Note: the PDK is modified. The flow below ran on IHP SG13G2 with a modified .lib file, in which the cells' delays, pin capacitances and power were randomly rescaled. The results are therefore not those of the original IHP SG13G2. The other PDK files (.lef, .gds, wire RC) are unchanged.

<file path="config.mk">
export PLATFORM = ihp-sg13g2
export DESIGN_NAME = mult_div_unit_flat
export DESIGN_NICKNAME = d
export VERILOG_FILES = /design/src/rtl/mult_div_unit_if.sv /design/src/rtl/mult_div_unit.sv /design/src/flat_wrapper.sv
export SDC_FILE = /design/constraint.sdc
export NUM_CORES = 1
export LEC_CHECK = 0
export ABC_AREA = 1
export BUFFER_PORTS_ARGS = -buffer_cell sg13g2_buf_4
export CAP_MARGIN = 20
export CORE_MARGIN = 18
export CORE_UTILIZATION = 63
export DETAILED_ROUTE_END_ITERATION = 10
export LIB_FILES = /design/modified/sg13g2_stdcell_typ_1p20V_25C.lib
export PLACE_DENSITY = 0.94
export SYNTH_ARGS = -nofsm -noshare
export SYNTH_HDL_FRONTEND = slang
export SYNTH_SLANG_ARGS = --single-unit
</file>
<file path="constraint.sdc">
create_clock -name i_clk -period 9.2 [get_ports i_clk]
set_input_delay 1.84 -clock i_clk [delete_from_list [all_inputs] [get_ports i_clk]]
set_output_delay 1.84 -clock i_clk [all_outputs]
set_load 0.01 [all_outputs]
</file>
<file path="src/rtl/mult_div_unit_if.sv">
// Handshake and operand/result bundle between the control unit and the
// iterative multiply/divide unit.
interface mult_div_unit_if;
    logic        start;
    logic        op;
    logic [31:0] a;
    logic [31:0] b;
    logic [31:0] hi;
    logic [31:0] lo;
    logic        busy;
    logic        done;
    logic        div_zero;

    modport master (
        output start, op, a, b,
        input  hi, lo, busy, done, div_zero
    );

    modport slave (
        input  start, op, a, b,
        output hi, lo, busy, done, div_zero
    );
endinterface

</file>
<file path="src/rtl/mult_div_unit.sv">
// Iterative signed 32x32 multiply (radix-2 Booth) and restoring divide
// producing the HI/LO pair; one iteration per clock.
module mult_div_unit (
    input  logic           i_clk,
    input  logic           i_reset,
    mult_div_unit_if.slave bus
);
    typedef enum logic [2:0] {
        S_IDLE,
        S_MULT,
        S_DIV,
        S_FIX,
        S_DONE
    } state_t;

    state_t      r_state;
    logic [5:0]  r_cnt;
    logic [32:0] r_acc;       // Booth accumulator, or remainder during divide
    logic [31:0] r_q;         // multiplier, or dividend/quotient shift register
    logic        r_qm1;
    logic [31:0] r_m;         // multiplicand, or divisor magnitude
    logic        r_neg_q;
    logic        r_neg_r;
    logic [31:0] r_hi;
    logic [31:0] r_lo;
    logic        r_busy;
    logic        r_done;
    logic        r_div_zero;

    logic        w_accept;
    logic [31:0] w_abs_a;
    logic [31:0] w_abs_b;
    logic [32:0] w_m_ext;
    logic [32:0] w_booth_sum;
    logic [32:0] w_booth_acc;
    logic [31:0] w_booth_q;
    logic [32:0] w_rem_sh;
    logic [32:0] w_diff;
    logic        w_fits;
    logic [31:0] w_rem_next;
    logic [31:0] w_quo_next;

    assign w_accept = bus.start && (r_state == S_IDLE || r_state == S_DONE);
    assign w_abs_a  = bus.a[31] ? (~bus.a + 32'd1) : bus.a;
    assign w_abs_b  = bus.b[31] ? (~bus.b + 32'd1) : bus.b;

    // 33-bit accumulator keeps a = 0x80000000 from overflowing on subtract
    assign w_m_ext = {r_m[31], r_m};
    always_comb begin
        w_booth_sum = r_acc;
        case ({r_q[0], r_qm1})
            2'b01:   w_booth_sum = r_acc + w_m_ext;
            2'b10:   w_booth_sum = r_acc - w_m_ext;
            default: w_booth_sum = r_acc;
        endcase
    end
    assign w_booth_acc = {w_booth_sum[32], w_booth_sum[32:1]};
    assign w_booth_q   = {w_booth_sum[0], r_q[31:1]};

    assign w_rem_sh   = {r_acc[31:0], r_q[31]};
    assign w_diff     = w_rem_sh - {1'b0, r_m};
    assign w_fits     = ~w_diff[32];
    assign w_rem_next = w_fits ? w_diff[31:0] : w_rem_sh[31:0];
    assign w_quo_next = {r_q[30:0], w_fits};

    always_ff @(posedge i_clk or negedge i_reset) begin
        if (!i_reset) begin
            r_state    <= S_IDLE;
            r_cnt      <= 6'd0;
            r_acc      <= 33'd0;
            r_q        <= 32'd0;
            r_qm1      <= 1'b0;
            r_m        <= 32'd0;
            r_neg_q    <= 1'b0;
            r_neg_r    <= 1'b0;
            r_hi       <= 32'd0;
            r_lo       <= 32'd0;
            r_busy     <= 1'b0;
            r_done     <= 1'b0;
            r_div_zero <= 1'b0;
        end else begin
            r_done     <= 1'b0;
            r_div_zero <= 1'b0;
            case (r_state)
                S_IDLE, S_DONE: begin
                    if (w_accept) begin
                        r_cnt <= 6'd32;
                        r_acc <= 33'd0;
                        r_qm1 <= 1'b0;
                        if (!bus.op) begin
                            r_q     <= bus.b;
                            r_m     <= bus.a;
                            r_busy  <= 1'b1;
                            r_state <= S_MULT;
                        end else if (bus.b == 32'd0) begin
                            // hi/lo deliberately untouched on divide by zero
                            r_done     <= 1'b1;
                            r_div_zero <= 1'b1;
                            r_state    <= S_DONE;
                        end else begin
                            r_q     <= w_abs_a;
                            r_m     <= w_abs_b;
                            r_neg_q <= bus.a[31] ^ bus.b[31];
                            r_neg_r <= bus.a[31];
                            r_busy  <= 1'b1;
                            r_state <= S_DIV;
                        end
                    end else begin
                        r_state <= S_IDLE;
                    end
                end
                S_MULT: begin
                    r_acc <= w_booth_acc;
                    r_q   <= w_booth_q;
                    r_qm1 <= r_q[0];
                    r_cnt <= r_cnt - 6'd1;
                    if (r_cnt == 6'd1) begin
                        r_hi    <= w_booth_acc[31:0];
                        r_lo    <= w_booth_q;
                        r_busy  <= 1'b0;
                        r_done  <= 1'b1;
                        r_state <= S_DONE;
                    end
                end
                S_DIV: begin
                    r_acc <= {1'b0, w_rem_next};
                    r_q   <= w_quo_next;
                    r_cnt <= r_cnt - 6'd1;
                    if (r_cnt == 6'd1) begin
                        r_state <= S_FIX;
                    end
                end
                S_FIX: begin
                    r_lo    <= r_neg_q ? (~r_q + 32'd1) : r_q;
                    r_hi    <= r_neg_r ? (~r_acc[31:0] + 32'd1) : r_acc[31:0];
                    r_busy  <= 1'b0;
                    r_done  <= 1'b1;
                    r_state <= S_DONE;
                end
                default: begin
                    r_busy  <= 1'b0;
                    r_state <= S_IDLE;
                end
            endcase
        end
    end

    assign bus.hi       = r_hi;
    assign bus.lo       = r_lo;
    assign bus.busy     = r_busy;
    assign bus.done     = r_done;
    assign bus.div_zero = r_div_zero;
endmodule

</file>
<file path="src/flat_wrapper.sv">
// flat-port wrapper written by rule: the top's interface ports become plain ports
module mult_div_unit_flat 
  (i_clk, i_reset, bus_start, bus_op, bus_a, bus_b, bus_hi, bus_lo, bus_busy, bus_done, bus_div_zero);
  mult_div_unit_if bus_i ();
  input  logic i_clk;
  input  logic i_reset;
  input wire logic [$bits(bus_i.start)-1:0] bus_start;
  input wire logic [$bits(bus_i.op)-1:0] bus_op;
  input wire logic [$bits(bus_i.a)-1:0] bus_a;
  input wire logic [$bits(bus_i.b)-1:0] bus_b;
  output wire logic [$bits(bus_i.hi)-1:0] bus_hi;
  output wire logic [$bits(bus_i.lo)-1:0] bus_lo;
  output wire logic [$bits(bus_i.busy)-1:0] bus_busy;
  output wire logic [$bits(bus_i.done)-1:0] bus_done;
  output wire logic [$bits(bus_i.div_zero)-1:0] bus_div_zero;
  assign bus_i.start = bus_start;
  assign bus_i.op = bus_op;
  assign bus_i.a = bus_a;
  assign bus_i.b = bus_b;
  assign bus_hi = bus_i.hi;
  assign bus_lo = bus_i.lo;
  assign bus_busy = bus_i.busy;
  assign bus_done = bus_i.done;
  assign bus_div_zero = bus_i.div_zero;
  mult_div_unit u_core (.i_clk(i_clk), .i_reset(i_reset), .bus(bus_i));
endmodule
</file>
<file path="ihp-sg13g2_excerpts/config.mk">
# From ihp-sg13g2/config.mk (excerpt)
# A value set with ?= is a default, which the design's own settings replace.
export DONT_USE_CELLS += \
sg13g2_lgcp_1 \
sg13g2_sighold \
sg13g2_slgcp_1 \
sg13g2_dfrbp_2
export MIN_ROUTING_LAYER    ?= Metal2
export MAX_ROUTING_LAYER    ?= Metal5
</file>
<file path="ihp-sg13g2_excerpts/tech.lef">
# From ihp-sg13g2/lef/sg13g2_tech.lef (excerpt)
LAYER Metal2
  TYPE ROUTING ;
  DIRECTION VERTICAL ;
  PITCH 0.48 ;
  WIDTH 0.20 ;
END Metal2
LAYER Metal3
  TYPE ROUTING ;
  DIRECTION HORIZONTAL ;
  PITCH 0.42 ;
  WIDTH 0.20 ;
END Metal3
LAYER Metal4
  TYPE ROUTING ;
  DIRECTION VERTICAL ;
  PITCH 0.48 ;
  WIDTH 0.20 ;
END Metal4
LAYER Metal5
  TYPE ROUTING ;
  DIRECTION HORIZONTAL ;
  PITCH 0.42 ;
  WIDTH 0.20 ;
END Metal5
# From ihp-sg13g2/lef/sg13g2_stdcell.lef (excerpt)
SITE CoreSite
  CLASS CORE ;
  SIZE 0.48 BY 3.78 ;
END CoreSite
</file>
<file path="ihp-sg13g2_excerpts/setRC.tcl">
# From ihp-sg13g2/setRC.tcl (excerpt)
# kohm/um and pF/um, for estimates until the routed wires are extracted.
set_layer_rc -layer Metal2 -resistance 2.53519E-03 -capacitance 1.69121E-04
set_layer_rc -layer Metal3 -resistance 1.54329E-03 -capacitance 1.82832E-04
set_layer_rc -layer Metal4 -resistance 6.31424E-04 -capacitance 1.66454E-04
set_layer_rc -layer Metal5 -resistance 6.84051E-04 -capacitance 8.57431E-05
set_wire_rc -signal -resistance 2.07259E-03 -capacitance 1.73072E-04
set_wire_rc -clock -resistance 2.48603E-03 -capacitance 1.44812E-04
</file>
<file path="ihp-sg13g2_excerpts/modified/cells.lib">
/* Modified .lib (not the original IHP SG13G2 values) */
/* Excerpt of the modified library that the flow read. It holds, for a selection of cell families,
   the type with the most instances after synthesis of run 1. Some cells of the worst setup path
   after synthesis of run 1 are included. Some of that path's arcs have their delay table, with only
   the index points near the path's slews and loads. Further tables are examples, with their first
   few index points only. Other cells, attributes and tables are omitted. */
/* /design/modified/sg13g2_stdcell_typ_1p20V_25C.lib (modified) */
library (sg13g2_stdcell_typ_1p20V_25C) {
  delay_model : table_lookup;
  capacitive_load_unit (1,pf);
  leakage_power_unit : "1pW";
  time_unit : "1ns";
  voltage_unit : "1V";
  nom_voltage : 1.2;
  power_lut_template (POWER_7x7ds1) {
    variable_1 : input_transition_time;
    variable_2 : total_output_net_capacitance;
  }
  lu_table_template (TIMING_DELAY_7x7ds1) {
    variable_1 : input_net_transition;
    variable_2 : total_output_net_capacitance;
  }
  power_lut_template (passive_POWER_7x1ds1) {
    variable_1 : input_transition_time;
  }
  cell (sg13g2_a21oi_1) {
    area : 9.072;
    cell_leakage_power : 266.731;
    pin (Y) {
      direction : "output";
      function : "!((A1*A2)+B1)";
      timing () {
        related_pin : "A1";
        timing_sense : negative_unate;
        timing_type : combinational;
        cell_rise (TIMING_DELAY_7x7ds1) {
          index_1 ("0.0186, 0.0966, 0.174");
          index_2 ("0.001, 0.0234, 0.039");
          values ( \
            "0.0661434, 0.251971, 0.378918", \
            "0.102433, 0.297738, 0.425283", \
            "0.122299, 0.336217, 0.465385" \
          );
        }
      }
    }
    pin (A1) {
      direction : "input";
      capacitance : 0.00319476;
      rise_capacitance : 0.00316508;
      fall_capacitance : 0.00322444;
    }
    pin (A2) {
      direction : "input";
      capacitance : 0.00323246;
      rise_capacitance : 0.00328157;
      fall_capacitance : 0.00318335;
    }
    pin (B1) {
      direction : "input";
      capacitance : 0.00305099;
      rise_capacitance : 0.00312573;
      fall_capacitance : 0.00297626;
    }
  }
  cell (sg13g2_and2_1) {
    area : 9.072;
    cell_leakage_power : 275.22;
    pin (X) {
      direction : "output";
      function : "(A*B)";
      timing () {
        related_pin : "A";
        timing_sense : positive_unate;
        timing_type : combinational;
        cell_rise (TIMING_DELAY_7x7ds1) {
          index_1 ("0.0186, 0.0966, 0.174");
          index_2 ("0.001, 0.0234, 0.039");
          values ( \
            "0.13591, 0.276918, 0.366509", \
            "0.201899, 0.344902, 0.434338", \
            "0.245203, 0.3899, 0.479798" \
          );
        }
      }
    }
    pin (A) {
      direction : "input";
      capacitance : 0.00185607;
      rise_capacitance : 0.00185739;
      fall_capacitance : 0.00185474;
    }
    pin (B) {
      direction : "input";
      capacitance : 0.00185137;
      rise_capacitance : 0.00189033;
      fall_capacitance : 0.0018124;
    }
  }
  cell (sg13g2_buf_1) {
    area : 7.2576;
    cell_leakage_power : 142.309;
    pin (X) {
      direction : "output";
      function : "A";
    }
    pin (A) {
      direction : "input";
      capacitance : 0.00192388;
      rise_capacitance : 0.00194882;
      fall_capacitance : 0.00189894;
    }
  }
  cell (sg13g2_buf_8) {
    area : 23.5872;
    pin (X) {
      direction : "output";
      function : "A";
      timing () {
        related_pin : "A";
        timing_sense : positive_unate;
        timing_type : combinational;
        cell_fall (TIMING_DELAY_7x7ds1) {
          index_1 ("0.0186, 0.0966, 0.174");
          index_2 ("0.001, 0.1872, 0.312");
          values ( \
            "0.118517, 0.241738, 0.308888", \
            "0.188372, 0.313868, 0.381131", \
            "0.234882, 0.364446, 0.431736" \
          );
        }
      }
    }
    pin (A) {
      direction : "input";
      capacitance : 0.00728091;
      rise_capacitance : 0.00740252;
      fall_capacitance : 0.00715931;
    }
  }
  cell (sg13g2_dfrbpq_1) {
    area : 48.9888;
    cell_leakage_power : 1317.13;
    pin (Q) {
      direction : "output";
      function : "IQ";
      timing () {
        related_pin : "CLK";
        timing_sense : non_unate;
        timing_type : rising_edge;
        cell_rise (TIMING_DELAY_7x7ds1) {
          index_1 ("0.0186, 0.0966");
          index_2 ("0.001, 0.0234, 0.039");
          values ( \
            "0.289177, 0.409879, 0.490013", \
            "0.358684, 0.480449, 0.560798" \
          );
        }
      }
    }
    pin (CLK) {
      direction : "input";
      capacitance : 0.00191108;
      rise_capacitance : 0.00204885;
      fall_capacitance : 0.00175034;
      internal_power () {
        rise_power (passive_POWER_7x1ds1) {
          index_1 ("0.0186, 0.0966");
          values ( \
            "0.00872697, 0.0084218" \
          );
        }
      }
    }
    pin (D) {
      direction : "input";
      capacitance : 0.000979538;
      rise_capacitance : 0.000972576;
      fall_capacitance : 0.000986507;
    }
    pin (RESET_B) {
      direction : "input";
      capacitance : 0.0035098;
      rise_capacitance : 0.00351665;
      fall_capacitance : 0.00350408;
    }
    ff (IQ,IQN) {
      clear : "RESET_B'";
      clocked_on : "CLK";
      next_state : "D";
    }
  }
  cell (sg13g2_inv_1) {
    area : 5.4432;
    cell_leakage_power : 124.116;
    pin (Y) {
      direction : "output";
      function : "!(A)";
    }
    pin (A) {
      direction : "input";
      capacitance : 0.00235131;
      rise_capacitance : 0.00239374;
      fall_capacitance : 0.00230888;
    }
  }
  cell (sg13g2_inv_2) {
    area : 7.2576;
    pin (Y) {
      direction : "output";
      function : "!(A)";
      timing () {
        related_pin : "A";
        timing_sense : negative_unate;
        timing_type : combinational;
        cell_fall (TIMING_DELAY_7x7ds1) {
          index_1 ("0.0966, 0.174");
          index_2 ("0.001, 0.0468");
          values ( \
            "0.0615926, 0.211048", \
            "0.077332, 0.272142" \
          );
        }
      }
    }
    pin (A) {
      direction : "input";
      capacitance : 0.0046534;
      rise_capacitance : 0.00473665;
      fall_capacitance : 0.00457015;
    }
  }
  cell (sg13g2_mux2_1) {
    area : 18.144;
    cell_leakage_power : 349.801;
    pin (X) {
      direction : "output";
      function : "(!S*A0)+(S*A1)";
      timing () {
        related_pin : "A0";
        timing_sense : positive_unate;
        timing_type : combinational;
        cell_rise (TIMING_DELAY_7x7ds1) {
          index_1 ("0.0186, 0.0966");
          index_2 ("0.001, 0.0234, 0.039");
          values ( \
            "0.0925374, 0.175255, 0.227248", \
            "0.134134, 0.217242, 0.269348" \
          );
        }
      }
    }
    pin (A0) {
      direction : "input";
      capacitance : 0.00194638;
      rise_capacitance : 0.00197611;
      fall_capacitance : 0.00191666;
    }
    pin (A1) {
      direction : "input";
      capacitance : 0.00201923;
      rise_capacitance : 0.00204883;
      fall_capacitance : 0.00198962;
    }
    pin (S) {
      direction : "input";
      capacitance : 0.00353522;
      rise_capacitance : 0.00356761;
      fall_capacitance : 0.00350282;
    }
  }
  cell (sg13g2_nand2_1) {
    area : 7.2576;
    cell_leakage_power : 161.679;
    pin (Y) {
      direction : "output";
      function : "!(A*B)";
      internal_power () {
        related_pin : "B";
        rise_power (POWER_7x7ds1) {
          index_1 ("0.0186, 0.0966, 0.174");
          index_2 ("0.001, 0.0234, 0.039");
          values ( \
            "0.00174552, 0.00187754, 0.00185545", \
            "0.00160901, 0.00175573, 0.00176038", \
            "0.00171311, 0.00170054, 0.00173375" \
          );
        }
      }
    }
    pin (A) {
      direction : "input";
      capacitance : 0.00291479;
      rise_capacitance : 0.00295692;
      fall_capacitance : 0.00287266;
    }
    pin (B) {
      direction : "input";
      capacitance : 0.0030079;
      rise_capacitance : 0.00312699;
      fall_capacitance : 0.0028888;
    }
  }
  cell (sg13g2_nand3_1) {
    area : 9.072;
    pin (Y) {
      direction : "output";
      function : "!(A*B*C)";
      timing () {
        related_pin : "A";
        timing_sense : negative_unate;
        timing_type : combinational;
        cell_fall (TIMING_DELAY_7x7ds1) {
          index_1 ("0.0186, 0.0966, 0.174, 0.3294, 0.6408");
          index_2 ("0.001, 0.0234, 0.039");
          values ( \
            "0.0610621, 0.250538, 0.379895", \
            "0.0964946, 0.301743, 0.431837", \
            "0.11903, 0.350737, 0.483406", \
            "0.150323, 0.432578, 0.578412", \
            "0.195779, 0.558348, 0.732894" \
          );
        }
      }
    }
    pin (A) {
      direction : "input";
      capacitance : 0.00290857;
      rise_capacitance : 0.0029449;
      fall_capacitance : 0.00287224;
    }
    pin (B) {
      direction : "input";
      capacitance : 0.00303958;
      rise_capacitance : 0.00314606;
      fall_capacitance : 0.00293311;
    }
    pin (C) {
      direction : "input";
      capacitance : 0.00300896;
      rise_capacitance : 0.00313125;
      fall_capacitance : 0.00288667;
    }
  }
  cell (sg13g2_nor2_1) {
    area : 7.2576;
    cell_leakage_power : 147.604;
    pin (Y) {
      direction : "output";
      function : "!(A+B)";
    }
    pin (A) {
      direction : "input";
      capacitance : 0.00301027;
      rise_capacitance : 0.00298206;
      fall_capacitance : 0.00303849;
    }
    pin (B) {
      direction : "input";
      capacitance : 0.00288987;
      rise_capacitance : 0.00296284;
      fall_capacitance : 0.00281689;
    }
  }
  cell (sg13g2_nor2_2) {
    area : 10.8864;
    pin (Y) {
      direction : "output";
      function : "!(A+B)";
      timing () {
        related_pin : "B";
        timing_sense : negative_unate;
        timing_type : combinational;
        cell_rise (TIMING_DELAY_7x7ds1) {
          index_1 ("0.0186, 0.0966");
          index_2 ("0.001, 0.0234");
          values ( \
            "0.0546672, 0.174798", \
            "0.0907894, 0.234506" \
          );
        }
      }
    }
    pin (A) {
      direction : "input";
      capacitance : 0.00574529;
      rise_capacitance : 0.00570002;
      fall_capacitance : 0.00579055;
    }
    pin (B) {
      direction : "input";
      capacitance : 0.00554828;
      rise_capacitance : 0.00569361;
      fall_capacitance : 0.00540293;
    }
  }
  cell (sg13g2_nor3_2) {
    area : 16.3296;
    pin (Y) {
      direction : "output";
      function : "!(A+B+C)";
      timing () {
        related_pin : "C";
        timing_sense : negative_unate;
        timing_type : combinational;
        cell_rise (TIMING_DELAY_7x7ds1) {
          index_1 ("0.0186, 0.0966, 0.174, 0.3294");
          index_2 ("0.001, 0.0468");
          values ( \
            "0.0814843, 0.446206", \
            "0.122368, 0.497797", \
            "0.147472, 0.551668", \
            "0.181963, 0.656142" \
          );
        }
      }
    }
    pin (A) {
      direction : "input";
      capacitance : 0.00570209;
      rise_capacitance : 0.00563697;
      fall_capacitance : 0.00576722;
    }
    pin (B) {
      direction : "input";
      capacitance : 0.00569428;
      rise_capacitance : 0.00569265;
      fall_capacitance : 0.00569591;
    }
    pin (C) {
      direction : "input";
      capacitance : 0.00551613;
      rise_capacitance : 0.00568572;
      fall_capacitance : 0.00534653;
    }
  }
  cell (sg13g2_o21ai_1) {
    area : 9.072;
    cell_leakage_power : 203.89;
    pin (Y) {
      direction : "output";
      function : "!((A1+A2)*B1)";
      timing () {
        related_pin : "A2";
        timing_sense : negative_unate;
        timing_type : combinational;
        cell_rise (TIMING_DELAY_7x7ds1) {
          index_1 ("0.0186, 0.0966");
          index_2 ("0.001, 0.0234, 0.039");
          values ( \
            "0.0766138, 0.283437, 0.424094", \
            "0.115146, 0.33011, 0.471228" \
          );
        }
      }
      internal_power () {
        related_pin : "B1";
        rise_power (POWER_7x7ds1) {
          index_1 ("0.0186, 0.0966");
          index_2 ("0.001, 0.0234");
          values ( \
            "0.00127734, 0.0016647", \
            "0.00116167, 0.00148667" \
          );
        }
      }
    }
    pin (A1) {
      direction : "input";
      capacitance : 0.00249495;
      rise_capacitance : 0.00256349;
      fall_capacitance : 0.0024264;
    }
    pin (A2) {
      direction : "input";
      capacitance : 0.00247204;
      rise_capacitance : 0.00261038;
      fall_capacitance : 0.00233371;
    }
    pin (B1) {
      direction : "input";
      capacitance : 0.00237513;
      rise_capacitance : 0.00244172;
      fall_capacitance : 0.00230853;
    }
  }
  cell (sg13g2_or2_1) {
    area : 9.072;
    cell_leakage_power : 317.11;
    pin (X) {
      direction : "output";
      function : "(A+B)";
      timing () {
        related_pin : "A";
        timing_sense : positive_unate;
        timing_type : combinational;
        cell_rise (TIMING_DELAY_7x7ds1) {
          index_1 ("0.0186, 0.0966");
          index_2 ("0.001, 0.0234");
          values ( \
            "0.0924414, 0.200639", \
            "0.15339, 0.262446" \
          );
        }
      }
    }
    pin (A) {
      direction : "input";
      capacitance : 0.00195031;
      rise_capacitance : 0.00194285;
      fall_capacitance : 0.00195777;
    }
    pin (B) {
      direction : "input";
      capacitance : 0.00181472;
      rise_capacitance : 0.00185568;
      fall_capacitance : 0.00177376;
    }
  }
  cell (sg13g2_xnor2_1) {
    area : 14.5152;
    cell_leakage_power : 420.697;
    pin (Y) {
      direction : "output";
      function : "!(A^B)";
      timing () {
        related_pin : "A";
        timing_sense : non_unate;
        timing_type : combinational;
        cell_rise (TIMING_DELAY_7x7ds1) {
          index_1 ("0.0186, 0.0966");
          index_2 ("0.001, 0.0234, 0.039");
          values ( \
            "0.0902975, 0.309449, 0.458736", \
            "0.136017, 0.362848, 0.512739" \
          );
        }
      }
    }
    pin (A) {
      direction : "input";
      capacitance : 0.00449743;
      rise_capacitance : 0.00452398;
      fall_capacitance : 0.00447088;
    }
    pin (B) {
      direction : "input";
      capacitance : 0.00407065;
      rise_capacitance : 0.00408769;
      fall_capacitance : 0.00405361;
    }
  }
}
</file>
(results with the modified .lib)
* The excerpt's cells in the synthesized netlist of run 1
** Instances and area
- nand2_1 :: number 528, area of all instances 3832.0 µm²
- o21ai_1 :: number 359, area of all instances 3256.8 µm²
- inv_1 :: number 213, area of all instances 1159.4 µm²
- a21oi_1 :: number 185, area of all instances 1678.3 µm²
- dfrbpq_1 :: number 176, area of all instances 8622.0 µm²
- nand3_1 :: number 147, area of all instances 1333.6 µm²
- xnor2_1 :: number 144, area of all instances 2090.2 µm²
- nor2_1 :: number 101, area of all instances 733.0 µm²
- buf_1 :: number 94, area of all instances 682.2 µm²
- buf_8 :: number 49, area of all instances 1155.8 µm²
- inv_2 :: number 36, area of all instances 261.3 µm²
- and2_1 :: number 23, area of all instances 208.7 µm²
- nor2_2 :: number 22, area of all instances 239.5 µm²
- nor3_2 :: number 4, area of all instances 65.3 µm²
- mux2_1 :: number 2, area of all instances 36.3 µm²
- or2_1 :: number 2, area of all instances 18.1 µm²
- types not in the excerpt (22) :: number 304, area of all instances 4007.7 µm²
- total :: number 2389, area of all instances 29380.3 µm²

* Slew, load and delay along the worst setup path after synthesis of run 1
No wires, ideal clock.
** Start of the path
- Path kind :: in2reg
- Arrival at the input port :: 1.8400 ns
** Arcs
- inv_1 :: pins A->Y, transitions fall->rise, input transition 0.0000 ns, fanout 3, output load 0.0108 pF, arc delay 0.0750 ns, output arrival 1.9150 ns
- nand3_1 :: pins B->Y, transitions rise->fall, input transition 0.0864 ns, fanout 2, output load 0.0051 pF, arc delay 0.1419 ns, output arrival 2.0569 ns
- nand2b_1 :: pins A_N->Y, transitions fall->fall, input transition 0.1070 ns, fanout 2, output load 0.0051 pF, arc delay 0.1600 ns, output arrival 2.2168 ns
- nand2b_2 :: pins A_N->Y, transitions fall->fall, input transition 0.0700 ns, fanout 3, output load 0.0106 pF, arc delay 0.1824 ns, output arrival 2.3992 ns
- nor2_2 :: pins B->Y, transitions fall->rise, input transition 0.0814 ns, fanout 2, output load 0.0061 pF, arc delay 0.1155 ns, output arrival 2.5147 ns
- nand3_1 :: pins A->Y, transitions rise->fall, input transition 0.0957 ns, fanout 3, output load 0.0074 pF, arc delay 0.1548 ns, output arrival 2.6696 ns
- nand3b_1 :: pins A_N->Y, transitions fall->fall, input transition 0.1329 ns, fanout 3, output load 0.0106 pF, arc delay 0.2442 ns, output arrival 2.9137 ns
- nor3_2 :: pins C->Y, transitions fall->rise, input transition 0.1630 ns, fanout 2, output load 0.0087 pF, arc delay 0.2112 ns, output arrival 3.1249 ns
- nand2_2 :: pins A->Y, transitions rise->fall, input transition 0.1949 ns, fanout 2, output load 0.0083 pF, arc delay 0.1203 ns, output arrival 3.2453 ns
- nor2_2 :: pins B->Y, transitions fall->rise, input transition 0.0906 ns, fanout 2, output load 0.0079 pF, arc delay 0.1318 ns, output arrival 3.3770 ns
- inv_2 :: pins A->Y, transitions rise->fall, input transition 0.1102 ns, fanout 2, output load 0.0082 pF, arc delay 0.0892 ns, output arrival 3.4662 ns
- nor3_2 :: pins C->Y, transitions fall->rise, input transition 0.0614 ns, fanout 2, output load 0.0087 pF, arc delay 0.1662 ns, output arrival 3.6324 ns
- [11 not listed]
- nor3_2 :: pins C->Y, transitions fall->rise, input transition 0.0695 ns, fanout 4, output load 0.0113 pF, arc delay 0.1921 ns, output arrival 5.2683 ns
- nand3_1 :: pins A->Y, transitions rise->fall, input transition 0.1993 ns, fanout 1, output load 0.0030 pF, arc delay 0.1457 ns, output arrival 5.4140 ns
- buf_4 :: pins A->X, transitions fall->fall, input transition 0.1113 ns, fanout 5, output load 0.0133 pF, arc delay 0.2129 ns, output arrival 5.6269 ns
- nand2_1 :: pins A->Y, transitions fall->rise, input transition 0.0538 ns, fanout 1, output load 0.0057 pF, arc delay 0.0665 ns, output arrival 5.6934 ns
- nand2_2 :: pins A->Y, transitions rise->fall, input transition 0.0803 ns, fanout 1, output load 0.0072 pF, arc delay 0.0834 ns, output arrival 5.7768 ns
- buf_8 :: pins A->X, transitions fall->fall, input transition 0.0621 ns, fanout 5, output load 0.0438 pF, arc delay 0.1861 ns, output arrival 5.9629 ns
- inv_16 :: pins A->Y, transitions fall->rise, input transition 0.0622 ns, fanout 8, output load 0.0263 pF, arc delay 0.0590 ns, output arrival 6.0219 ns
- nand2_2 :: pins A->Y, transitions rise->fall, input transition 0.0426 ns, fanout 1, output load 0.0072 pF, arc delay 0.0675 ns, output arrival 6.0894 ns
- buf_8 :: pins A->X, transitions fall->fall, input transition 0.0620 ns, fanout 4, output load 0.0222 pF, arc delay 0.1716 ns, output arrival 6.2610 ns
- buf_8 :: pins A->X, transitions fall->fall, input transition 0.0477 ns, fanout 10, output load 0.0373 pF, arc delay 0.1688 ns, output arrival 6.4298 ns
- buf_8 :: pins A->X, transitions fall->fall, input transition 0.0570 ns, fanout 10, output load 0.0233 pF, arc delay 0.1679 ns, output arrival 6.5976 ns
- o21ai_1 :: pins A2->Y, transitions fall->rise, input transition 0.0481 ns, fanout 1, output load 0.0010 pF, arc delay 0.0909 ns, output arrival 6.6886 ns
** End of the path
- Data arrival time :: 6.6886 ns
- Required time :: 8.9539 ns
- Setup slack :: 2.2654 ns

(results with the modified .lib)
==> run_summary.xml, run 1 <==
<?xml version="1.0" encoding="UTF-8"?>
<metrics>
  <group name="sta">
    <metric name="timing.final.crit_period" unit="ns">8.02</metric>
    <metric name="setup_viol" unit="">0</metric>
    <metric name="sum_of_negative_setup_slack" unit="ns">0</metric>
    <metric name="max_clock_freq" unit="MHz">125</metric>
    <metric name="timing.slew.headroom" unit="%">71.8</metric>
    <metric name="hold_viol" unit="">0</metric>
    <metric name="rsz0062_at_grt" unit="">no</metric>
    <metric name="tightest_slew" unit="ns">0.707</metric>
    <metric name="post-route-period-util" unit="%">87.1</metric>
    <metric name="worst_clock_skew_on_the_final_layout" unit="ns">0.0171</metric>
    <metric name="fanout_violations" unit="">1</metric>
    <metric name="timing.final.max_slew_violations" unit="">0</metric>
  </group>
  <group name="job">
    <metric name="cap_viol_max_count" unit="">0</metric>
  </group>
  <group name="drt">
    <metric name="overall_via_count_from_detail_route" unit="">17316</metric>
    <metric name="routed_via_density" unit="">6.77</metric>
    <metric name="drt-total-wl" unit="mm">69.7</metric>
    <metric name="dr.pass1.iters" unit="">5</metric>
    <metric name="metal3WireLength" unit="mm">27.6</metric>
    <metric name="wl_metal4" unit="mm">9.78</metric>
    <metric name="wl_metal2" unit="mm">32.0</metric>
    <metric name="route.antenna.remaining_nets" unit="">0</metric>
    <metric name="drt-initial-drc-count" unit="">1987</metric>
    <metric name="drc" unit="">0</metric>
    <metric name="routed_wire_length_per_instance" unit="um">27.2</metric>
  </group>
  <group name="finish">
    <metric name="final_layout_size_suffix_gt1_share" unit="%">12.3</metric>
    <metric name="area_delta_synth_final" unit="%">5.71</metric>
    <metric name="fillCellCount" unit="">2174</metric>
    <metric name="antenna_cells" unit="">0</metric>
    <metric name="final_core_utilization" unit="%">68.1</metric>
    <metric name="count_of_nets_after_finishing" unit="">2611</metric>
  </group>
  <group name="hold_path">
    <metric name="min-delay-path-class" unit="">flip-flop to flip-flop</metric>
    <metric name="worst_case_hold_path_end_point" unit="">u_core.bus.lo[24]</metric>
    <metric name="hold-path-cell-count" unit="">2</metric>
    <metric name="hold_path.startpoint" unit="">u_core.bus.lo[24]</metric>
  </group>
  <group name="clock_network">
    <metric name="post_cts.resized_instances" unit="">0</metric>
    <metric name="ctsLongestPathBuffers" unit="">3</metric>
    <metric name="cts_hold_buffers_added" unit="">0</metric>
    <metric name="clock_latency_reported_for_the_late_side_of_the_worst_skew_pair" unit="ns">0.76</metric>
    <metric name="cts.reportedPaths.clkPinSlew" unit="ns">0.05</metric>
    <metric name="tritoncts_num_sinks" unit="">176</metric>
    <metric name="ctsHtreeMaxLevel" unit="">5</metric>
    <metric name="cts_tree" unit="">done</metric>
    <metric name="clockRootBuffer" unit="">buf_8</metric>
    <metric name="post-cts-setup-buffer-count" unit="">0</metric>
    <metric name="tritoncts.num_buffers" unit="">49</metric>
  </group>
  <group name="setup_path">
    <metric name="critPathMaxStageDelay" unit="ns">0.38</metric>
    <metric name="path_buf_inv" unit="">9</metric>
    <metric name="critical_path_class" unit="">input port to flip-flop</metric>
    <metric name="path_delay_family" unit="">simple AND/OR/NAND/NOR gates</metric>
    <metric name="critical_path.max_fanout" unit="">8</metric>
    <metric name="critical_path.startpoint_type" unit="">input port</metric>
    <metric name="r2r_slack" unit="ns">1.43</metric>
    <metric name="worst-endpoint-required" unit="ns">9.69</metric>
    <metric name="r2r_cells" unit="">43</metric>
    <metric name="timing.rr.end" unit="">u_core.r_acc[19]</metric>
    <metric name="signal_arrival_time_at_the_worst_endpoint" unit="ns">8.51</metric>
    <metric name="critical_path.reg2reg.startpoint" unit="">u_core.r_acc[0]</metric>
    <metric name="timing.critical_path.to_type" unit="">flip-flop</metric>
    <metric name="slowest_stage" unit="">buf_1</metric>
  </group>
  <group name="synthesis">
    <metric name="syn-instance-count" unit="">2389</metric>
    <metric name="synth-seq-area-share" unit="%">29.3</metric>
    <metric name="synthesized_area_per_cell" unit="um^2">12.3</metric>
    <metric name="synth_area_leader_cell" unit="">dfrbpq_1</metric>
    <metric name="netlist_top_cells_count" unit="">nand2_1 (528), o21ai_1 (359), inv_1 (213)</metric>
    <metric name="synth.ff_latch_count" unit="">176</metric>
    <metric name="syn-cell-area" unit="um^2">29400</metric>
    <metric name="synthFlopType" unit="">dfrbpq_1</metric>
    <metric name="synth_area_leaders" unit="">dfrbpq_1 (29%), nand2_1 (13%), o21ai_1 (11%)</metric>
    <metric name="synth_most_common_cell" unit="">nand2_1</metric>
    <metric name="netlist-cell-type-count" unit="">38</metric>
    <metric name="yosys_warnings" unit="">1</metric>
    <metric name="synth_nets" unit="">2457</metric>
    <metric name="synth_largest_type_area_fraction" unit="%">29.3</metric>
  </group>
  <group name="floorplanning">
    <metric name="floorplan.core_area" unit="um^2">45600</metric>
    <metric name="well_tap_count" unit="">0</metric>
    <metric name="die_width" unit="um">252</metric>
    <metric name="io_pins" unit="">135</metric>
    <metric name="rows" unit="">56</metric>
    <metric name="floorplan.initialDensity" unit="%">64.4</metric>
    <metric name="die-area" unit="um^2">63500</metric>
    <metric name="dieHeight" unit="um">252</metric>
  </group>
  <group name="power_and_ir_drop">
    <metric name="vdd_drop_max" unit="uV">5560</metric>
    <metric name="power.static_leakage" unit="nW">1790</metric>
    <metric name="overall_power_after_layout" unit="mW">5.02</metric>
    <metric name="power.density" unit="nW/um^2">162</metric>
  </group>
  <group name="global_route">
    <metric name="globalRoute.totalOverflow" unit="">0</metric>
    <metric name="grt_antenna_before_repair" unit="">0</metric>
    <metric name="pin_count_of_the_biggest_net_entering_global_routing" unit="">17</metric>
    <metric name="first_pass_grt_wire_length" unit="mm">109</metric>
    <metric name="vias_in_the_first_global_route" unit="">15966</metric>
    <metric name="gr-usage-all-layers" unit="%">14.5</metric>
  </group>
  <group name="placed_design">
    <metric name="dpl.hpwl" unit="mm">54.0</metric>
    <metric name="finalWeightedCongestion" unit="">0.576</metric>
    <metric name="place.port_buffers" unit="">134</metric>
  </group>
  <group name="run_status">
    <metric name="status" unit="">complete, but fails checks</metric>
    <metric name="failed_checks" unit="">max-fanout violations</metric>
  </group>
</metrics>
[worst reg2reg max path: cells and delay by family (launching register included)]
family / cells / stage delay [ns]
AOI/OAI and AO/OA: 4 / 0.61
buffers and inverters: 4 / 1.40
DFF: 1 / 0.54
and+or+nand+nor: 35 / 4.99
[through the flow]
step                setup WS (ns)  instance area (um^2)  instances  hold WS [ns]
floorplan                    2.27                 29400       2389         0.501
global placement             1.14                 29400       2492         0.501
detailed placement          0.686                 29400       2492         0.511
CTS                          1.46                 31100       2557         0.540
global route                0.711                 31100       2557         0.573
finish                       1.18                 31100       2557         0.535
[power by group]
part           internal, mW  total [mW]  switching, mW
combinational          1.07        2.82           1.74
sequential             1.22        1.44          0.229
clock                 0.524       0.759          0.234
[logic make-up after synthesis]
| group | Yosys count | synth area share [%] |
|---|---|---|
| AOI/OAI and AO/OA | 576 | 18.2 |
| xor gates and xnor gates | 154 | 7.61 |
| buffers and inverters | 481 | 16.7 |
| DFF | 176 | 29.3 |
| muxes | 2 | 0.124 |
| and+or+nand+nor | 1000 | 28.1 |
[cells in the final DEF, fill, tap and decap left out, drive strengths merged]
cell	Yosys	routed
nor3	13	13
mux2	2	2
inv	268	268
buf	211	381
xnor2	144	144
a21o	17	17
nor4	2	2
a221oi	6	6
a22oi	7	7
nand2	567	567
dfrbpq	176	176
nand3	147	147
and3	3	3
nand2b	73	73
and2	23	23
nand4	3	3
nor2b	15	15
xor2	10	10
o21ai	359	359
or2	2	2
a21oi	187	187
nand3b	29	29
nor2	123	123
[per-layer routing]
metal	GRT usage (%)	share of wire [%]	vias up
Metal3	20.3	40	1371
Metal1	-	-	8055
Metal2	37.4	46	7860
Metal5	0	0.28	-
Metal4	2.30	14	30
[worst max-delay path by stage]
stage,startpoint,to,slack [ns],cells past startpoint
after floorplan,bus_b[1],u_core.r_q[25],2.27,35
after global placement,bus_b[1],u_core.r_m[25],1.14,33
after detailed placement,bus_b[0],u_core.r_m[16],0.69,33
after CTS,bus_b[0],u_core.r_m[16],1.46,33
after global routing,bus_b[0],u_core.r_m[16],0.71,33
final,bus_b[0],u_core.r_m[16],1.18,33
[state kept, by name, indices dropped and copies added (netlist names)]
signal / cells
u_core.bus.lo: 32
u_core.r_neg_q: 1
u_core.r_cnt: 6
u_core.r_q: 32
u_core.bus.busy: 1
u_core.r_acc: 33
u_core.r_state: 3
u_core.r_qm1: 1
u_core.bus.done: 1
u_core.bus.div_zero: 1
u_core.r_neg_r: 1
u_core.r_m: 32
u_core.bus.hi: 32
[area by class of cell]
class / instances / area, um^2 / share of cell area [%]
sequential: 176 / 8620 / 27.8
clock buffer: 65 / 1620 / 5.22
inverter: 268 / 1690 / 5.44
multi-input combinational: 1732 / 15900 / 51.1
timing repair buffer: 316 / 3270 / 10.5
No activity file was read; power rests on OpenSTA's default activity.
==> run 2, diff against run 1 <==
--- a/config.mk
+++ b/config.mk
@@ -10,6 +10,8 @@
 export CAP_MARGIN = 20
 export CORE_MARGIN = 18
 export CORE_UTILIZATION = 63
+export CTS_BUF_LIST = sg13g2_buf_2
+export CTS_CLUSTER_DIAMETER = 120
 export DETAILED_ROUTE_END_ITERATION = 10
 export LIB_FILES = /design/modified/sg13g2_stdcell_typ_1p20V_25C.lib
 export PLACE_DENSITY = 0.94
(results with the modified .lib)
==> run_summary.xml, run 2 (same netlist as run 1, synthesis figures left out) <==
<?xml version="1.0" encoding="UTF-8"?>
<metrics>
  <group name="finish">
    <metric name="final_layout_size_suffix_gt1_share" unit="%">12.9</metric>
    <metric name="largest_register_ffs" unit="">33</metric>
    <metric name="design_area" unit="um^2">30000</metric>
    <metric name="regMostFlops" unit="">u_core.r_acc</metric>
    <metric name="final_core_utilization" unit="%">65.8</metric>
    <metric name="layout_commonest_cell" unit="">nand2_1</metric>
    <metric name="most-common-layout-cells" unit="">nand2_1 (528), o21ai_1 (359), inv_1 (213)</metric>
    <metric name="final_cells" unit="">2557</metric>
    <metric name="area_delta_synth_final" unit="%">2.20</metric>
    <metric name="fillCellCount" unit="">2372</metric>
    <metric name="antenna_cells" unit="">0</metric>
    <metric name="count_of_nets_after_finishing" unit="">2611</metric>
  </group>
  <group name="setup_path">
    <metric name="signal_arrival_time_at_the_worst_endpoint" unit="ns">8.55</metric>
    <metric name="critical_path_class" unit="">input port to flip-flop</metric>
    <metric name="slowest_stage" unit="">buf_1</metric>
    <metric name="critPathMaxStageDelay" unit="ns">0.39</metric>
    <metric name="worst-endpoint-required" unit="ns">9.87</metric>
    <metric name="critical_path.max_fanout" unit="">8</metric>
    <metric name="critical_path.startpoint_type" unit="">input port</metric>
    <metric name="timing.critical_path.to_type" unit="">flip-flop</metric>
  </group>
  <group name="sta">
    <metric name="tightest_slew" unit="ns">0.691</metric>
    <metric name="post-route-period-util" unit="%">85.6</metric>
    <metric name="rsz0062_at_grt" unit="">no</metric>
    <metric name="hold_viol" unit="">0</metric>
    <metric name="worst_clock_skew_on_the_final_layout" unit="ns">0.0927</metric>
    <metric name="max_clock_freq" unit="MHz">127</metric>
    <metric name="setup_viol" unit="">0</metric>
    <metric name="fanout_violations" unit="">1</metric>
    <metric name="timing.final.crit_period" unit="ns">7.88</metric>
    <metric name="timing.slew.headroom" unit="%">72.4</metric>
    <metric name="sum_of_negative_setup_slack" unit="ns">0</metric>
    <metric name="timing.final.max_slew_violations" unit="">0</metric>
  </group>
  <group name="placed_design">
    <metric name="placedInstanceArea" unit="um^2">29400</metric>
    <metric name="finalWeightedCongestion" unit="">0.576</metric>
    <metric name="dp.cells" unit="">2492</metric>
    <metric name="dpl.hpwl" unit="mm">54.0</metric>
    <metric name="place.port_buffers" unit="">134</metric>
  </group>
  <group name="drt">
    <metric name="drc" unit="">0</metric>
    <metric name="routed_via_density" unit="">6.61</metric>
    <metric name="overall_via_count_from_detail_route" unit="">16911</metric>
    <metric name="route.antenna.remaining_nets" unit="">0</metric>
    <metric name="dr.pass1.iters" unit="">5</metric>
    <metric name="drt-total-wl" unit="mm">66.1</metric>
    <metric name="drt-initial-drc-count" unit="">1751</metric>
    <metric name="routed_wire_length_per_instance" unit="um">25.8</metric>
  </group>
  <group name="clock_network">
    <metric name="post_cts.resized_instances" unit="">0</metric>
    <metric name="tritoncts.num_buffers" unit="">49</metric>
    <metric name="tritoncts_num_sinks" unit="">176</metric>
    <metric name="clockRootBuffer" unit="">buf_2</metric>
    <metric name="cts_tree" unit="">done</metric>
    <metric name="cts.reportedPaths.clkPinSlew" unit="ns">0.12</metric>
    <metric name="post-cts-setup-buffer-count" unit="">0</metric>
    <metric name="cts_hold_buffers_added" unit="">0</metric>
    <metric name="ctsLongestPathBuffers" unit="">3</metric>
    <metric name="clock_latency_reported_for_the_late_side_of_the_worst_skew_pair" unit="ns">0.96</metric>
    <metric name="ctsHtreeMaxLevel" unit="">5</metric>
  </group>
  <group name="global_route">
    <metric name="globalRoute.totalOverflow" unit="">0</metric>
    <metric name="vias_in_the_first_global_route" unit="">15543</metric>
    <metric name="grt_antenna_before_repair" unit="">0</metric>
    <metric name="first_pass_grt_wire_length" unit="mm">104</metric>
    <metric name="pin_count_of_the_biggest_net_entering_global_routing" unit="">17</metric>
    <metric name="gr-usage-all-layers" unit="%">13.7</metric>
  </group>
  <group name="run_status">
    <metric name="failed_checks" unit="">max-fanout violations</metric>
    <metric name="status" unit="">complete, but fails checks</metric>
  </group>
  <group name="power_and_ir_drop">
    <metric name="overall_power_after_layout" unit="mW">4.50</metric>
    <metric name="power.static_leakage" unit="nW">1800</metric>
    <metric name="power.density" unit="nW/um^2">150</metric>
    <metric name="internal_power" unit="mW">2.41</metric>
    <metric name="comb_power_share" unit="%">61.5</metric>
    <metric name="vdd_drop_max" unit="uV">5350</metric>
    <metric name="pwr-share-seq" unit="%">31.7</metric>
    <metric name="power.clock.fraction" unit="%">6.8</metric>
    <metric name="switching_share" unit="%">46.4</metric>
    <metric name="p_sw" unit="mW">2.09</metric>
  </group>
  <group name="floorplanning">
    <metric name="dieHeight" unit="um">252</metric>
    <metric name="rows" unit="">56</metric>
    <metric name="die-area" unit="um^2">63500</metric>
    <metric name="die_width" unit="um">252</metric>
    <metric name="floorplan.core_area" unit="um^2">45600</metric>
    <metric name="well_tap_count" unit="">0</metric>
    <metric name="io_pins" unit="">135</metric>
    <metric name="floorplan.initialDensity" unit="%">64.4</metric>
  </group>
  <group name="job">
    <metric name="cap_viol_max_count" unit="">0</metric>
  </group>
  <group name="hold_path">
    <metric name="min-delay-path-class" unit="">flip-flop to flip-flop</metric>
  </group>
</metrics>
[run 2: cell count changes in the layout (fill, tap and decap cells not counted)]
cell / previous run / this run
buf_8: 33 / 0
buf_16: 16 / 0
buf_2: 1 / 66
buf_1: 197 / 181
[run 2: stage by stage]
step	hold WS [ns]	setup slack (ns)
after floorplan	0.501	2.27
after global routing	0.602	0.846
after CTS	0.566	1.63
final	0.561	1.32
after global placement	0.501	1.14
after detailed placement	0.511	0.686
[run 2: layout make-up]
cell class / instances / area, um^2 / share of cell area, %
repair buffers: 316 / 3270 / 10.9
clock buffers: 65 / 590 / 1.96
flip-flops and latches: 176 / 8620 / 28.7
multi-input cells: 1732 / 15900 / 52.8
inverters: 268 / 1690 / 5.63
[run 2: path summary, 6_finish.rpt]
kind	start	end	slack (ns)	cells past startpoint
min in group asynchronous	i_reset	u_core.bus.lo[5]	1.24	1
min	u_core.bus.hi[23]	u_core.bus.hi[23]	0.56	2
max in group asynchronous	i_reset	u_core.r_acc[11]	5.61	7
max reg2reg	u_core.r_acc[0]	u_core.r_acc[19]	1.67	43
max	bus_b[0]	u_core.r_m[16]	1.32	33
min reg2reg	u_core.bus.hi[23]	u_core.bus.hi[23]	0.56	2
[run 2: critical path: cells and delay by family]
kind	cells	cell delay, ns
compound gates	1	0.17
buf+inv	9	1.97
simple gates	23	4.53
[run 2: power by group through the flow]
| stage | Combinational [mW] | Sequential [mW] | Clock, mW |
|---|---|---|---|
| 3_3_place_gp | 2.56 | 1.44 | 0 |
| 2_1_floorplan | 2.38 | 1.33 | 0 |
| 6_report | 2.76 | 1.43 | 0.306 |
| 4_1_cts | 2.71 | 1.42 | 0.302 |
| 3_5_place_dp | 2.69 | 1.45 | 0 |
| 5_1_grt | 3.07 | 1.46 | 0.335 |
[run 2: per-layer routing]
metal / wire length [um] / up-vias / track usage, %
Metal3: 27000 / 1115 / 19.9
Metal2: 31300 / 7724 / 35.3
Metal5: 123 / - / 0
Metal4: 7710 / 23 / 1.50
Metal1: - / 8049 / -
==> run 3, diff against run 2 <==
--- a/config.mk
+++ b/config.mk
@@ -8,8 +8,9 @@
 export ABC_AREA = 1
 export BUFFER_PORTS_ARGS = -buffer_cell sg13g2_buf_4
 export CAP_MARGIN = 20
-export CORE_MARGIN = 18
-export CORE_UTILIZATION = 63
+export CELL_PAD_IN_SITES_DETAIL_PLACEMENT = 0
+export CELL_PAD_IN_SITES_GLOBAL_PLACEMENT = 2
+export CORE_UTILIZATION = 39
 export CTS_BUF_LIST = sg13g2_buf_2
 export CTS_CLUSTER_DIAMETER = 120
 export DETAILED_ROUTE_END_ITERATION = 10
(results with the modified .lib)
==> run_summary.xml, run 3 (same netlist as run 1, synthesis figures left out) <==
<?xml version="1.0" encoding="UTF-8"?>
<metrics>
  <group name="drt">
    <metric name="wl_metal2" unit="mm">35.4</metric>
    <metric name="dr.pass1.iters" unit="">5</metric>
    <metric name="metal3WireLength" unit="mm">31.7</metric>
    <metric name="drc" unit="">0</metric>
    <metric name="routed_wire_length_per_instance" unit="um">27.3</metric>
    <metric name="drt-total-wl" unit="mm">69.7</metric>
    <metric name="wl_metal4" unit="mm">2.65</metric>
    <metric name="drt-initial-drc-count" unit="">971</metric>
    <metric name="route.antenna.remaining_nets" unit="">0</metric>
    <metric name="routed_via_density" unit="">6.09</metric>
    <metric name="overall_via_count_from_detail_route" unit="">15539</metric>
  </group>
  <group name="placed_design">
    <metric name="dp.cells" unit="">2487</metric>
    <metric name="placedInstanceArea" unit="um^2">29400</metric>
    <metric name="finalWeightedCongestion" unit="">0.527</metric>
    <metric name="place.port_buffers" unit="">134</metric>
    <metric name="dpl.hpwl" unit="mm">57.8</metric>
    <metric name="pre_cts_slack" unit="ns">0.819</metric>
  </group>
  <group name="power_and_ir_drop">
    <metric name="comb_power_share" unit="%">61.2</metric>
    <metric name="power.clock.fraction" unit="%">7.1</metric>
    <metric name="power.density" unit="nW/um^2">150</metric>
    <metric name="overall_power_after_layout" unit="mW">4.49</metric>
    <metric name="vdd_drop_max" unit="uV">3300</metric>
    <metric name="pwr-share-seq" unit="%">31.7</metric>
    <metric name="internal_power" unit="mW">2.41</metric>
    <metric name="power.static_leakage" unit="nW">4160</metric>
    <metric name="switching_share" unit="%">46.3</metric>
    <metric name="p_sw" unit="mW">2.08</metric>
  </group>
  <group name="clock_network">
    <metric name="clockRootBuffer" unit="">buf_2</metric>
    <metric name="tritoncts.num_buffers" unit="">49</metric>
    <metric name="post-cts-setup-buffer-count" unit="">0</metric>
    <metric name="cts_hold_buffers_added" unit="">0</metric>
    <metric name="ctsLongestPathBuffers" unit="">3</metric>
    <metric name="post_cts.resized_instances" unit="">0</metric>
    <metric name="cts.reportedPaths.clkPinSlew" unit="ns">0.15</metric>
    <metric name="ctsHtreeMaxLevel" unit="">5</metric>
    <metric name="tritoncts_num_sinks" unit="">176</metric>
    <metric name="clock_latency_reported_for_the_late_side_of_the_worst_skew_pair" unit="ns">1.01</metric>
    <metric name="cts_tree" unit="">done</metric>
  </group>
  <group name="setup_path">
    <metric name="path_buf_inv" unit="">9</metric>
    <metric name="endpoint" unit="">u_core.r_m[14]</metric>
    <metric name="worst-endpoint-required" unit="ns">9.96</metric>
    <metric name="timing.rr.end" unit="">u_core.r_acc[21]</metric>
    <metric name="worst-path-stages" unit="">33</metric>
    <metric name="critical_path.reg2reg.startpoint" unit="">u_core.r_acc[0]</metric>
    <metric name="critical_path_class" unit="">input port to flip-flop</metric>
    <metric name="r2r_slack" unit="ns">1.93</metric>
    <metric name="timing.critical_path.to_type" unit="">flip-flop</metric>
    <metric name="critPathMaxStageDelay" unit="ns">0.40</metric>
    <metric name="slowest_stage" unit="">buf_1</metric>
    <metric name="path_delay_family" unit="">simple AND/OR/NAND/NOR gates</metric>
    <metric name="crit_path_start" unit="">bus_b[1]</metric>
    <metric name="signal_arrival_time_at_the_worst_endpoint" unit="ns">8.21</metric>
    <metric name="r2r_cells" unit="">43</metric>
    <metric name="critical_path.max_fanout" unit="">8</metric>
    <metric name="critical_path.startpoint_type" unit="">input port</metric>
  </group>
  <group name="finish">
    <metric name="fillCellCount" unit="">4983</metric>
    <metric name="layout_commonest_cell" unit="">nand2_1</metric>
    <metric name="count_of_nets_after_finishing" unit="">2606</metric>
    <metric name="design_area" unit="um^2">30000</metric>
    <metric name="final_layout_size_suffix_gt1_share" unit="%">12.9</metric>
    <metric name="final_core_utilization" unit="%">40.2</metric>
    <metric name="final_cells" unit="">2552</metric>
    <metric name="largest_register_ffs" unit="">33</metric>
    <metric name="regMostFlops" unit="">u_core.r_acc</metric>
    <metric name="most-common-layout-cells" unit="">nand2_1 (528), o21ai_1 (359), inv_1 (213)</metric>
    <metric name="antenna_cells" unit="">0</metric>
    <metric name="area_delta_synth_final" unit="%">2.07</metric>
  </group>
  <group name="floorplanning">
    <metric name="floorplan.initialDensity" unit="%">39.4</metric>
    <metric name="die_width" unit="um">309</metric>
    <metric name="dieHeight" unit="um">309</metric>
    <metric name="io_pins" unit="">135</metric>
    <metric name="floorplan.core_area" unit="um^2">74600</metric>
    <metric name="rows" unit="">72</metric>
    <metric name="well_tap_count" unit="">0</metric>
    <metric name="die-area" unit="um^2">95800</metric>
  </group>
  <group name="sta">
    <metric name="rsz0062_at_grt" unit="">no</metric>
    <metric name="fanout_violations" unit="">1</metric>
    <metric name="timing.slew.headroom" unit="%">70.7</metric>
    <metric name="setup_ws" unit="ns">1.75</metric>
    <metric name="tightest_slew" unit="ns">0.736</metric>
    <metric name="timing.hold.ws" unit="ns">0.553</metric>
    <metric name="post-route-period-util" unit="%">81.0</metric>
    <metric name="sum_of_negative_setup_slack" unit="ns">0</metric>
    <metric name="setup_viol" unit="">0</metric>
    <metric name="max_clock_freq" unit="MHz">134</metric>
    <metric name="hold_viol" unit="">0</metric>
    <metric name="timing.final.crit_period" unit="ns">7.45</metric>
    <metric name="timing.final.max_slew_violations" unit="">0</metric>
    <metric name="worst_clock_skew_on_the_final_layout" unit="ns">0.0695</metric>
  </group>
  <group name="hold_path">
    <metric name="min-delay-path-class" unit="">flip-flop to flip-flop</metric>
  </group>
  <group name="global_route">
    <metric name="vias_in_the_first_global_route" unit="">15412</metric>
    <metric name="gr-usage-all-layers" unit="%">9.49</metric>
    <metric name="pin_count_of_the_biggest_net_entering_global_routing" unit="">17</metric>
    <metric name="grtUsagemetal3" unit="%">15.7</metric>
    <metric name="gr-usage-metal4" unit="%">0.115</metric>
    <metric name="grt_antenna_before_repair" unit="">0</metric>
    <metric name="grt_busiest_layer" unit="">Metal2</metric>
    <metric name="first_pass_grt_wire_length" unit="mm">106</metric>
    <metric name="globalRoute.totalOverflow" unit="">0</metric>
    <metric name="use_metal2" unit="%">22.7</metric>
  </group>
  <group name="job">
    <metric name="cap_viol_max_count" unit="">0</metric>
  </group>
  <group name="run_status">
    <metric name="failed_checks" unit="">max-fanout violations</metric>
    <metric name="status" unit="">complete, but fails checks</metric>
  </group>
</metrics>
[run 3: cell types whose count changed in the layout (fill, tap and decap cells not counted)]
cell / previous run / this run
buf_1: 181 / 177
buf_2: 66 / 65
[run 3: layout make-up]
cell class	count	area, um^2	area share [%]
timing repair buffer	311	3230	10.8
sequential	176	8620	28.7
multi-input combinational	1732	15900	52.9
clock buffer	65	590	1.97
inverter	268	1690	5.63
[run 3: power by group through the flow]
stage | sequential, mW | clock (mW) | combinational [mW]
floorplan | 1.33 | 0 | 2.38
global placement | 1.44 | 0 | 2.70
detailed placement | 1.44 | 0 | 2.74
CTS | 1.42 | 0.320 | 2.75
global route | 1.46 | 0.357 | 3.11
finish | 1.42 | 0.318 | 2.75
[run 3: routing by layer]
metal / part of all wire, % / vias to the layer above
Metal1: - / 8044
Metal4: 3.8 / 4
Metal5: 0.019 / -
Metal2: 51 / 7110
Metal3: 45 / 381
[run 3: worst min-delay path by stage]
stage / from / end / slack [ns] / cells after the start
floorplan: u_core.r_cnt[3] / u_core.r_cnt[3] / 0.50 / 2
global route: u_core.bus.hi[0] / u_core.bus.hi[0] / 0.59 / 2
global placement: u_core.bus.lo[1] / u_core.bus.lo[1] / 0.51 / 2
CTS: u_core.bus.lo[30] / u_core.bus.lo[30] / 0.56 / 2
finish: u_core.bus.lo[30] / u_core.bus.lo[30] / 0.55 / 2
detailed placement: u_core.bus.lo[10] / u_core.bus.lo[10] / 0.50 / 2
[run 3: worst min-delay path, cell delays in order, from the launching register on]
cell and delay, ns:
dfrbpq_1 0.38, nand2_1 0.07, o21ai_1 0.06
